## config.mk

```make
export PLATFORM = asap7
export DESIGN_NAME = serial_add_ctrl
export DESIGN_NICKNAME = d
export VERILOG_FILES = /design/src/rtl/serial_add_ctrl.sv
export SDC_FILE = /design/constraint.sdc
export NUM_CORES = 1
export LEC_CHECK = 0
export BUFFER_PORTS_ARGS = -buffer_cell BUFx2_ASAP7_75t_R
export CORE_MARGIN = 1.5
export CORE_UTILIZATION = 45
export CORNER = BC
export CTS_BUF_LIST = BUFx16f_ASAP7_75t_R
export DETAILED_ROUTE_END_ITERATION = 10
export PLACE_DENSITY = 0.67
export SYNTH_ARGS = -nofsm -noshare
export SYNTH_HDL_FRONTEND = slang
export SYNTH_SLANG_ARGS = --single-unit
```

## constraint.sdc

```tcl
# times in ps, capacitances in fF
create_clock -name clk -period 236 [get_ports clk]
set_clock_uncertainty 10 [all_clocks]
set_input_delay 47.2 -clock clk [delete_from_list [all_inputs] [get_ports clk]]
set_output_delay 47.2 -clock clk [all_outputs]
set_load 10 [all_outputs]
```

## src/rtl/serial_add_ctrl.sv

```systemverilog
// Bit-serial add/subtract sequencer: one full adder, operands consumed LSB first,
// carry kept in a flop between bits, result handed off with valid/ready.

module full_adder (
  input  logic a,
  input  logic b,
  input  logic ci,
  output logic s,
  output logic co
);
  assign s  = a ^ b ^ ci;
  assign co = (a & b) | (ci & (a ^ b));
endmodule

module serial_add_ctrl #(
  parameter int WIDTH = 8
) (
  input  logic             clk,
  input  logic             rst_n,
  input  logic             in_valid,
  output logic             in_ready,
  input  logic             op_sub,
  input  logic [WIDTH-1:0] a,
  input  logic [WIDTH-1:0] b,
  input  logic             cin,
  output logic             out_valid,
  input  logic             out_ready,
  output logic [WIDTH-1:0] sum,
  output logic             cout,
  output logic             overflow
);
  localparam int CW = (WIDTH > 1) ? $clog2(WIDTH) : 1;
  localparam logic [CW-1:0] LAST_BIT = CW'(WIDTH - 1);

  typedef enum logic [1:0] {
    IDLE = 2'd0,
    RUN  = 2'd1,
    DONE = 2'd2
  } state_t;

  state_t           state_reg;
  logic [CW-1:0]    cnt_reg;
  logic [WIDTH-1:0] a_sh_reg;
  logic [WIDTH-1:0] b_sh_reg;
  logic [WIDTH-2:0] sum_sh_reg;
  logic [WIDTH-2:0] sum_sh_next;
  logic [WIDTH-1:0] sum_reg;
  logic             carry_reg;
  logic             cout_reg;
  logic             overflow_reg;
  logic [WIDTH-1:0] b_load;
  logic             fa_s;
  logic             fa_co;

  full_adder u_fa (
    .a  (a_sh_reg[0]),
    .b  (b_sh_reg[0]),
    .ci (carry_reg),
    .s  (fa_s),
    .co (fa_co)
  );

  // Subtraction is A + ~B + 1: invert B at load time, carry seeded with 1.
  genvar gi;
  generate
    for (gi = 0; gi < WIDTH; gi++) begin : g_bsel
      assign b_load[gi] = b[gi] ^ op_sub;
    end
    // Partial sum holds WIDTH-1 bits; the MSB goes straight into sum_reg.
    for (gi = 0; gi < WIDTH - 1; gi++) begin : g_sum
      if (gi == WIDTH - 2) begin : g_top
        assign sum_sh_next[gi] = fa_s;
      end else begin : g_mid
        assign sum_sh_next[gi] = sum_sh_reg[gi+1];
      end
    end
  endgenerate

  always_ff @(posedge clk or negedge rst_n) begin
    if (!rst_n) begin
      state_reg    <= IDLE;
      cnt_reg      <= '0;
      a_sh_reg     <= '0;
      b_sh_reg     <= '0;
      sum_sh_reg   <= '0;
      sum_reg      <= '0;
      carry_reg    <= 1'b0;
      cout_reg     <= 1'b0;
      overflow_reg <= 1'b0;
    end else begin
      case (state_reg)
        IDLE: begin
          if (in_valid) begin
            a_sh_reg   <= a;
            b_sh_reg   <= b_load;
            carry_reg  <= op_sub ? 1'b1 : cin;
            cnt_reg    <= '0;
            sum_sh_reg <= '0;
            state_reg  <= RUN;
          end
        end
        RUN: begin
          a_sh_reg   <= a_sh_reg >> 1;
          b_sh_reg   <= b_sh_reg >> 1;
          sum_sh_reg <= sum_sh_next;
          carry_reg  <= fa_co;
          if (cnt_reg == LAST_BIT) begin
            // carry_reg here is the carry into the MSB
            sum_reg      <= {fa_s, sum_sh_reg};
            cout_reg     <= fa_co;
            overflow_reg <= carry_reg ^ fa_co;
            state_reg    <= DONE;
          end else begin
            cnt_reg <= cnt_reg + CW'(1);
          end
        end
        DONE: begin
          if (out_ready) begin
            state_reg <= IDLE;
          end
        end
        default: state_reg <= IDLE;
      endcase
    end
  end

  assign in_ready  = (state_reg == IDLE);
  assign out_valid = (state_reg == DONE);
  assign sum       = sum_reg;
  assign cout      = cout_reg;
  assign overflow  = overflow_reg;

endmodule
```

==> results of run 1 <==
-- metrics by stage --
stage	cell area, µm²	setup WS (ps)	total power, W	utilization, %	hold WS [ps]
after detailed placement	33.24	35.39	0.001320	55.77	28.97
final	35.01	17.06	0.001614	58.73	21.52
after CTS	35.01	16.48	0.001623	58.73	21.20
after global routing	35.01	11.34	0.001666	58.73	21.27
after global placement	33.24	36.78	0.001313	55.77	28.68
after floorplan	29.93	68.44	0.001241	-	20.30
-- kinds of logic after synthesis --
group | Yosys count
flops | 39
xor+xnor | 9
simple gates | 24
compound gates | 59
other cells | 1
fa+ha+maj | 1
buf+inv | 38
-- synthesized netlist by cell type (all sizes together) --
| master | instances | area [µm²] |
|---|---|---|
| OR3 | 2 | 0.1750 |
| XOR2 | 1 | 0.1604 |
| OAI22 | 8 | 1.166 |
| NOR2 | 3 | 0.2624 |
| BUF | 10 | 0.9914 |
| AO21 | 5 | 0.4520 |
| FA | 1 | 0.2041 |
| OR4 | 1 | 0.1021 |
| DFFASRHQN | 39 | 14.78 |
| NAND2 | 12 | 1.166 |
| AND3 | 3 | 0.2624 |
| INV | 28 | 1.283 |
| OAI21 | 7 | 0.8165 |
| OA222 | 6 | 1.050 |
| AND2 | 3 | 0.3208 |
| OA21 | 11 | 1.123 |
| AO32 | 2 | 0.2333 |
| AOI21 | 10 | 1.166 |
| AOI211 | 1 | 0.1750 |
| XNOR2 | 8 | 1.283 |
| OA211 | 9 | 1.050 |
| TIEHI | 1 | 0.04374 |
-- cell type report --
cell class                      instances  area, µm²
Sequential cell                        39      14.78
Tap cell                               56      1.633
Fill cell                             347      24.60
Clock buffer                            5      1.604
Tie cell                               39      1.706
Multi-Input combinational cell         93      11.17
Clock inverter                          2     0.1604
Inverter                               28      1.283
Timing Repair Buffer                   36      2.668
-- metal layers --
metal,part of all wire [%],track usage (%)
M5,5.1,2.593
M7,0,0
M4,7.8,1.487
M6,0,0
M2,40,11.92
M3,47,9.730
-- worst min-delay path by stage --
stage                             from  cells after the start  slack, ps                 endpoint
6_report                          a[7]                      2         22  a_sh_reg[7]$_DFFE_PN0P_
5_1_grt                           a[7]                      2         21  a_sh_reg[7]$_DFFE_PN0P_
3_3_place_gp   a_sh_reg[4]$_DFFE_PN0P_                      1         29  a_sh_reg[4]$_DFFE_PN0P_
4_1_cts                           a[7]                      2         21  a_sh_reg[7]$_DFFE_PN0P_
3_5_place_dp   a_sh_reg[5]$_DFFE_PN0P_                      1         29  a_sh_reg[5]$_DFFE_PN0P_
2_1_floorplan                    rst_n                      0         20  a_sh_reg[0]$_DFFE_PN0P_
-- power by group through the flow --
stage          Sequential (W)  Combinational [W]  Clock, W
3_3_place_gp         0.000525           0.000788         0
5_1_grt              0.000530           0.000825  0.000311
3_5_place_dp         0.000526           0.000795         0
4_1_cts              0.000522           0.000797  0.000304
6_report             0.000521           0.000792  0.000301
2_1_floorplan        0.000506           0.000735         0
==> flow_summary.toml, run 1 <==
[grt]
grt_pass1_vias = 1670
grt_max_degree = 40
grtUsageTotal_pct = 5.235
grt_pass1_wl_um = 812
grt_overflow = 0

[routing]
dr_wl_m3_um = 229
routed_wl_um = 489
wl_m4_um = 38
drtPass1Iterations = 2
avgViaCountPerCell = 6.104
drc = 0
drt_iter0_markers = 39
wl_m2_um = 196
routed-via-count = 1819
ant_nets = 0
post_drt_wl_per_cell_um = 1.641

[clocking]
cts_setup_buffers = 0
htreeDepth = 2
cts_made_buffers = 5
ctsRootBufferMaster = "BUFx16f"
clk_pin_slew_ps = 9
postCtsHoldBufs = 0
insertion_delay_ps = 32
clock-sinks = 39
cts_repair_resize_count = 0
cts_buffer_depth = 2
cts_tree = "done"

[pwr]
internal_power_w = 0.0009458
p_leak_nw = 15.75
switchingPower_w = 0.0006680
swShare_pct = 41.39
power_frac_comb_pct = 49.1
ir_drop_mv = 13.29
p_seq_share_pct = 32.3
power_density_mw_per_mm2 = 46100
clockPowerShare_pct = 18.6

[place]
place.gp.congestion = 0.5298
io_buffer_count = 33
hpwl_um = 359.3
dp.cells = 291

[floorplan]
core_area_um2 = 59.60
pin_count = 34
die_area_um2 = 119.4
initial_core_util_pct = 47.43
chipWidth_um = 10.93
core.rowCount = 28
die_h_um = 10.93

[synthesis]
synth_cell_types = 29
synth_compound_area_share_pct = 25.58
synth_xor_area_share_pct = 5.106
synthSimpleGateAreaFrac_pct = 8.097
synth_cells = 171
synth_area_per_cell_um2 = 0.1653
ys_seq_elements = 39
ys_warn_count = 1
synth_fa_ha_area_share_pct = 0.7220
synth-seq-area-share_pct = 52.29
syn_area_um2 = 28.27
synth_comb_area_leader = "compound AO/OA/AOI/OAI gates"

[worst_setup_path]
r2r_slack_ps = 32
path_max_fanout = 10
path_depth = 3
critPathCaptureType = "primary output"
cp.arrival_ps = 162
worstPathRequired_ps = 179
crit_path_cell_trace = "INVx2 -> AND2x2 -> BUFx2"
slowest_delay_ps = 71
critPathTopFamily = "flip-flops"
crit_buf_inv = 2
cp-start-kind = "flip-flop"
crit_type = "reg -> out"
r2r-start = "state_reg[1]$_DFFE_PN0P_"
r2r_cells = 3
reg2reg_to = "a_sh_reg[0]$_DFFE_PN0P_"
startpoint = "state_reg[1]$_DFFE_PN0P_"
endpoint = "out_valid"
slowest_stage = "DFFASRHQNx1"

[hold_path]
hp-class = "in -> reg"

[sta]
timing.fmax_mhz = 4567
worst_pin_slew_ps = 130.4
post-route-period-util_pct = 92.77
rsz0062_at_grt = "no"
tns_ps = 0
setup_viol = 0
hold_viol = 0
slew_headroom_pct = 59.26
period_needed_ps = 218.9
slew_violations = 0

[layout]
final_cell_mix = "DFFASRHQNx1 (39), TIEHIx1 (39), BUFx2 (33)"
antenna_cells = 0
drive_above_1_share_pct = 35.95
layout.nets = 265
instances_no_fill = 298
area_growth_syn_to_layout_pct = 23.83

[outcome]
status = "complete, no violations"

[flow_run]
cap_violations = 0
No activity file was read; power rests on OpenSTA's default activity.
==> inputs of run 2 (changes only) <==
- ABC_CLOCK_PERIOD_IN_PS: not set -> 236
- PLACE_DENSITY: 0.67 -> not set
- PLACE_DENSITY_LB_ADDON: not set -> 0.05
==> run 2 against run 1 <==
Register-to-register slack improved by 14 ps. Cell count rose by 1.0%. Wire length rose by 5.5%. Worst hold slack got worse by 0.26 ps. Sequential share of layout area fell by 0.61 points. Critical path depth did not move. Power rose by 2.2%. Sequential cell count did not move. Largest cell class unchanged. Largest power group unchanged.
==> flow_summary.toml, run 2 (synthesized netlist as in run 1, its figures left out) <==
[place]
io_buffer_count = 33
place.gp.congestion = 0.5587
placed_cell_area_um2 = 33.42
hpwl_um = 372.2
pre_cts_ws_ps = 48.27

[layout]
num-fill-cells = 322
layout.nets = 267
antenna_cells = 0
multiInputGateArea_um2 = 11.17
final_cell_mix = "DFFASRHQNx1 (39), TIEHIx1 (39), BUFx2 (33)"
drive_above_1_share_pct = 36.73
area_growth_syn_to_layout_pct = 25.63
fin_area_um2 = 35.52
seqCellArea_um2 = 14.78

[floorplan]
initial_core_util_pct = 47.43
core_area_um2 = 59.60
pin_count = 34
die_area_um2 = 119.4
core.rowCount = 28
chipWidth_um = 10.93
die_h_um = 10.93

[pwr]
swShare_pct = 41.83
internal_power_w = 0.0009590
switchingPower_w = 0.0006895
p_leak_nw = 16.01
clockPowerShare_pct = 19.4
power_frac_comb_pct = 48.8
ir_drop_mv = 8.601
power_density_mw_per_mm2 = 46420
p_seq_share_pct = 31.8

[worst_setup_path]
cp-start-kind = "flip-flop"
crit_type = "reg -> out"
worstPathRequired_ps = 179
critPathCaptureType = "primary output"
cp.arrival_ps = 166
path_max_fanout = 9

[sta]
layout_setup_ws_ps = 13.30
worst_pin_slew_ps = 133.6
setup_viol = 0
whs_ps = 21.26
slew_headroom_pct = 58.25
hold_viol = 0
slew_violations = 0
tns_ps = 0
period_needed_ps = 222.7
timing.fmax_mhz = 4490
post-route-period-util_pct = 94.37
rsz0062_at_grt = "no"

[routing]
ant_nets = 0
post_drt_wl_per_cell_um = 1.714
dr_wl_m3_um = 234
routed_wl_um = 516
avgViaCountPerCell = 6.130
drt_iter0_markers = 59
wl_m2_um = 211
routed-via-count = 1845
drtPass1Iterations = 4
top_layer = "M5"
drc = 0
wl_m4_um = 52

[outcome]
status = "complete, no violations"

[grt]
grtUsageTotal_pct = 5.436
grt_max_degree = 40
grt_pass1_wl_um = 845
grt_overflow = 0
grt_pass1_vias = 1724

[clocking]
clock-sinks = 39
cts_buffer_depth = 2
cts_made_buffers = 5
cts_repair_resize_count = 0
postCtsHoldBufs = 0
insertion_delay_ps = 32
clk_pin_slew_ps = 10
htreeDepth = 2
ctsRootBufferMaster = "BUFx16f"
cts_tree = "done"
cts_setup_buffers = 0

[hold_path]
hp-class = "in -> reg"

[flow_run]
cap_violations = 0
run 2: cell types whose count changed in the layout (fill, tap and decap cells not counted):
cell,change
INVx5,-1
CKINVDCx6p67,+1
INVx2,-1
BUFx3,+2
INVx3,+2
run 2: area by class of cell:
cell class | count | area share [%]
Tie cell | 39 | 4.803
Sequential cell | 39 | 41.63
Clock inverter | 3 | 1.396
Tap cell | 56 | 4.598
Inverter | 28 | 3.612
Multi-Input combinational cell | 93 | 31.45
Timing Repair Buffer | 38 | 8.005
Clock buffer | 5 | 4.516
run 2: critical path: stages, from the launching register on:
cell and delay [ps]:
DFFASRHQNx1 56, BUFx3 29, AND2x4 19, BUFx2 26
run 2: per-stage QoR:
stage	power [W]	utilization (%)	cells
CTS	0.001656	59.59	301
global route	0.001699	59.59	301
floorplan	0.001241	-	209
global placement	0.001327	56.07	293
finish	0.001649	59.59	301
detailed placement	0.001333	56.07	293
run 2: power by group through the flow:
| stage | clock (W) | combinational [W] | sequential (W) |
|---|---|---|---|
| 2_1_floorplan | 0 | 0.000735 | 0.000506 |
| 3_3_place_gp | 0 | 0.000799 | 0.000528 |
| 3_5_place_dp | 0 | 0.000806 | 0.000528 |
| 4_1_cts | 0.000323 | 0.000809 | 0.000525 |
| 5_1_grt | 0.000330 | 0.000837 | 0.000531 |
| 6_report | 0.000321 | 0.000804 | 0.000524 |
run 2: metal layers:
metal	vias up	track usage, %
M7	-	0
M6	0	0
M5	0	2.081
M4	21	2.743
M3	106	9.376
M2	1034	12.72
M1	684	-
run 2: final timing paths:
kind / startpoint / to / slack, ps / cells after the start
min: a[7] / a_sh_reg[7]$_DFFE_PN0P_ / 21 / 2
min reg2reg: a_sh_reg[1]$_DFFE_PN0P_ / a_sh_reg[1]$_DFFE_PN0P_ / 28 / 1
max in group asynchronous: rst_n / a_sh_reg[3]$_DFFE_PN0P_ / 160 / 1
min in group asynchronous: rst_n / cout$_DFFE_PN0P_ / 27 / 1
max: state_reg[0]$_DFFE_PN0P_ / in_ready / 13 / 3
max reg2reg: state_reg[1]$_DFFE_PN0P_ / cnt_reg[2]$_DFFE_PN0P_ / 46 / 3
==> inputs of run 3 (changes only) <==
- BUFFER_PORTS_ARGS: -buffer_cell BUFx2_ASAP7_75t_R -> not set
- CORE_UTILIZATION: 45 -> 25
- CTS_BUF_LIST: BUFx16f_ASAP7_75t_R -> BUFx4_ASAP7_75t_R BUFx8_ASAP7_75t_R BUFx16f_ASAP7_75t_R
- DONT_BUFFER_PORTS: not set -> 1
==> run 3 against run 2 <==
Clock power down 52%. Sequential cell count stayed put. Core utilization decreased by 29 points. Critical path type unchanged.
==> flow_summary.toml, run 3 (synthesized netlist as in run 1, its figures left out) <==
[floorplan]
die_h_um = 13.63
die_area_um2 = 185.9
core_area_um2 = 108.6
pin_count = 34
initial_core_util_pct = 26.03
chipWidth_um = 13.63
core.rowCount = 38

[sta]
rsz0062_at_grt = "no"
slew_violations = 0
post-route-period-util_pct = 93.85
setup_viol = 0
period_needed_ps = 221.5
whs_ps = 3.664
timing.fmax_mhz = 4515
tns_ps = 0
worst_pin_slew_ps = 134.4
slew_headroom_pct = 58.01
hold_viol = 0

[routing]
avgViaCountPerCell = 5.938
routed_wl_um = 563
drc = 0
ant_nets = 0
drtPass1Iterations = 4
drt_iter0_markers = 40
routed-via-count = 1734
post_drt_wl_per_cell_um = 1.928

[layout]
drive_above_1_share_pct = 28.24
area_growth_syn_to_layout_pct = 15.73
layout.nets = 239
antenna_cells = 0
final_cell_mix = "DFFASRHQNx1 (39), TIEHIx1 (39), INVx1 (25)"

[worst_setup_path]
r2r_cells = 3
startpoint = "state_reg[1]$_DFFE_PN0P_"
r2r-start = "state_reg[1]$_DFFE_PN0P_"
reg2reg_to = "a_sh_reg[0]$_DFFE_PN0P_"
worstPathRequired_ps = 179
r2r_slack_ps = 44
crit_type = "reg -> out"
critPathCaptureType = "primary output"
cp-start-kind = "flip-flop"
path_max_fanout = 10
cp.arrival_ps = 164

[clocking]
cts_repair_resize_count = 0
cts_made_buffers = 5
cts_setup_buffers = 0
clk_pin_slew_ps = 18
cts_buffer_depth = 2
clock-sinks = 39
insertion_delay_ps = 42
postCtsHoldBufs = 4
htreeDepth = 2
ctsRootBufferMaster = "BUFx4"
cts_tree = "done"

[grt]
grtUsageTotal_pct = 3.733
grt_overflow = 0
grt_max_degree = 40
grt_pass1_wl_um = 853
grt_pass1_vias = 1530

[hold_path]
min_to = "b_sh_reg[7]$_DFFE_PN0P_"
min_from = "b[7]"
hold_depth = 2
hp-class = "in -> reg"

[place]
io_buffer_count = 0
hpwl_um = 398.8
place.gp.congestion = 0.5095

[pwr]
finalPower_w = 0.001434
power_density_mw_per_mm2 = 43840
ir_drop_mv = 9.062
p_leak_nw = 13.51

[flow_run]
cap_violations = 0

[outcome]
status = "complete, no violations"
[run 3: worst max-delay path, cell delays in order, from the launching register on]
cell,delay [ps]
DFFASRHQNx1,75
INVx2,14
AND2x2,30
[run 3: through the flow]
stage	utilization, %	setup slack [ps]	area (µm²)	instances
after global placement	29.18	50.24	31.68	281
final	30.13	14.51	32.72	292
after global routing	30.13	10.03	32.72	292
after detailed placement	29.18	49.65	31.68	281
after CTS	30.13	14.02	32.72	292
after floorplan	-	68.44	29.93	209
[run 3: per-layer routing]
layer	up-vias	wire length [µm]	track usage, %
M6	0	0	0
M3	96	245	6.537
M4	25	65	2.295
M5	0	25	1.246
M7	-	0	0
M2	986	227	8.383
M1	627	-	-
[run 3: worst max path at each step]
stage / to / slack (ps)
2_1_floorplan: out_valid / 68
3_3_place_gp: cnt_reg[0]$_DFFE_PN0P_ / 50
3_5_place_dp: a_sh_reg[0]$_DFFE_PN0P_ / 50
4_1_cts: out_valid / 14
5_1_grt: out_valid / 10
6_report: out_valid / 15
[run 3: area by class of cell]
cell class	count	area, µm²
Tap cell	76	2.216
Timing Repair Buffer	10	0.8165
Inverter	28	1.283
Sequential cell	39	14.78
Clock buffer	6	0.6853
Tie cell	39	1.706
Clock inverter	1	0.05832
Fill cell	515	75.87
Multi-Input combinational cell	93	11.17
[run 3: power breakdown]
group	switching, W	internal [W]
Clock	0.0000829	0.0000713
Combinational	0.000456	0.000304
Sequential	0.000102	0.000419
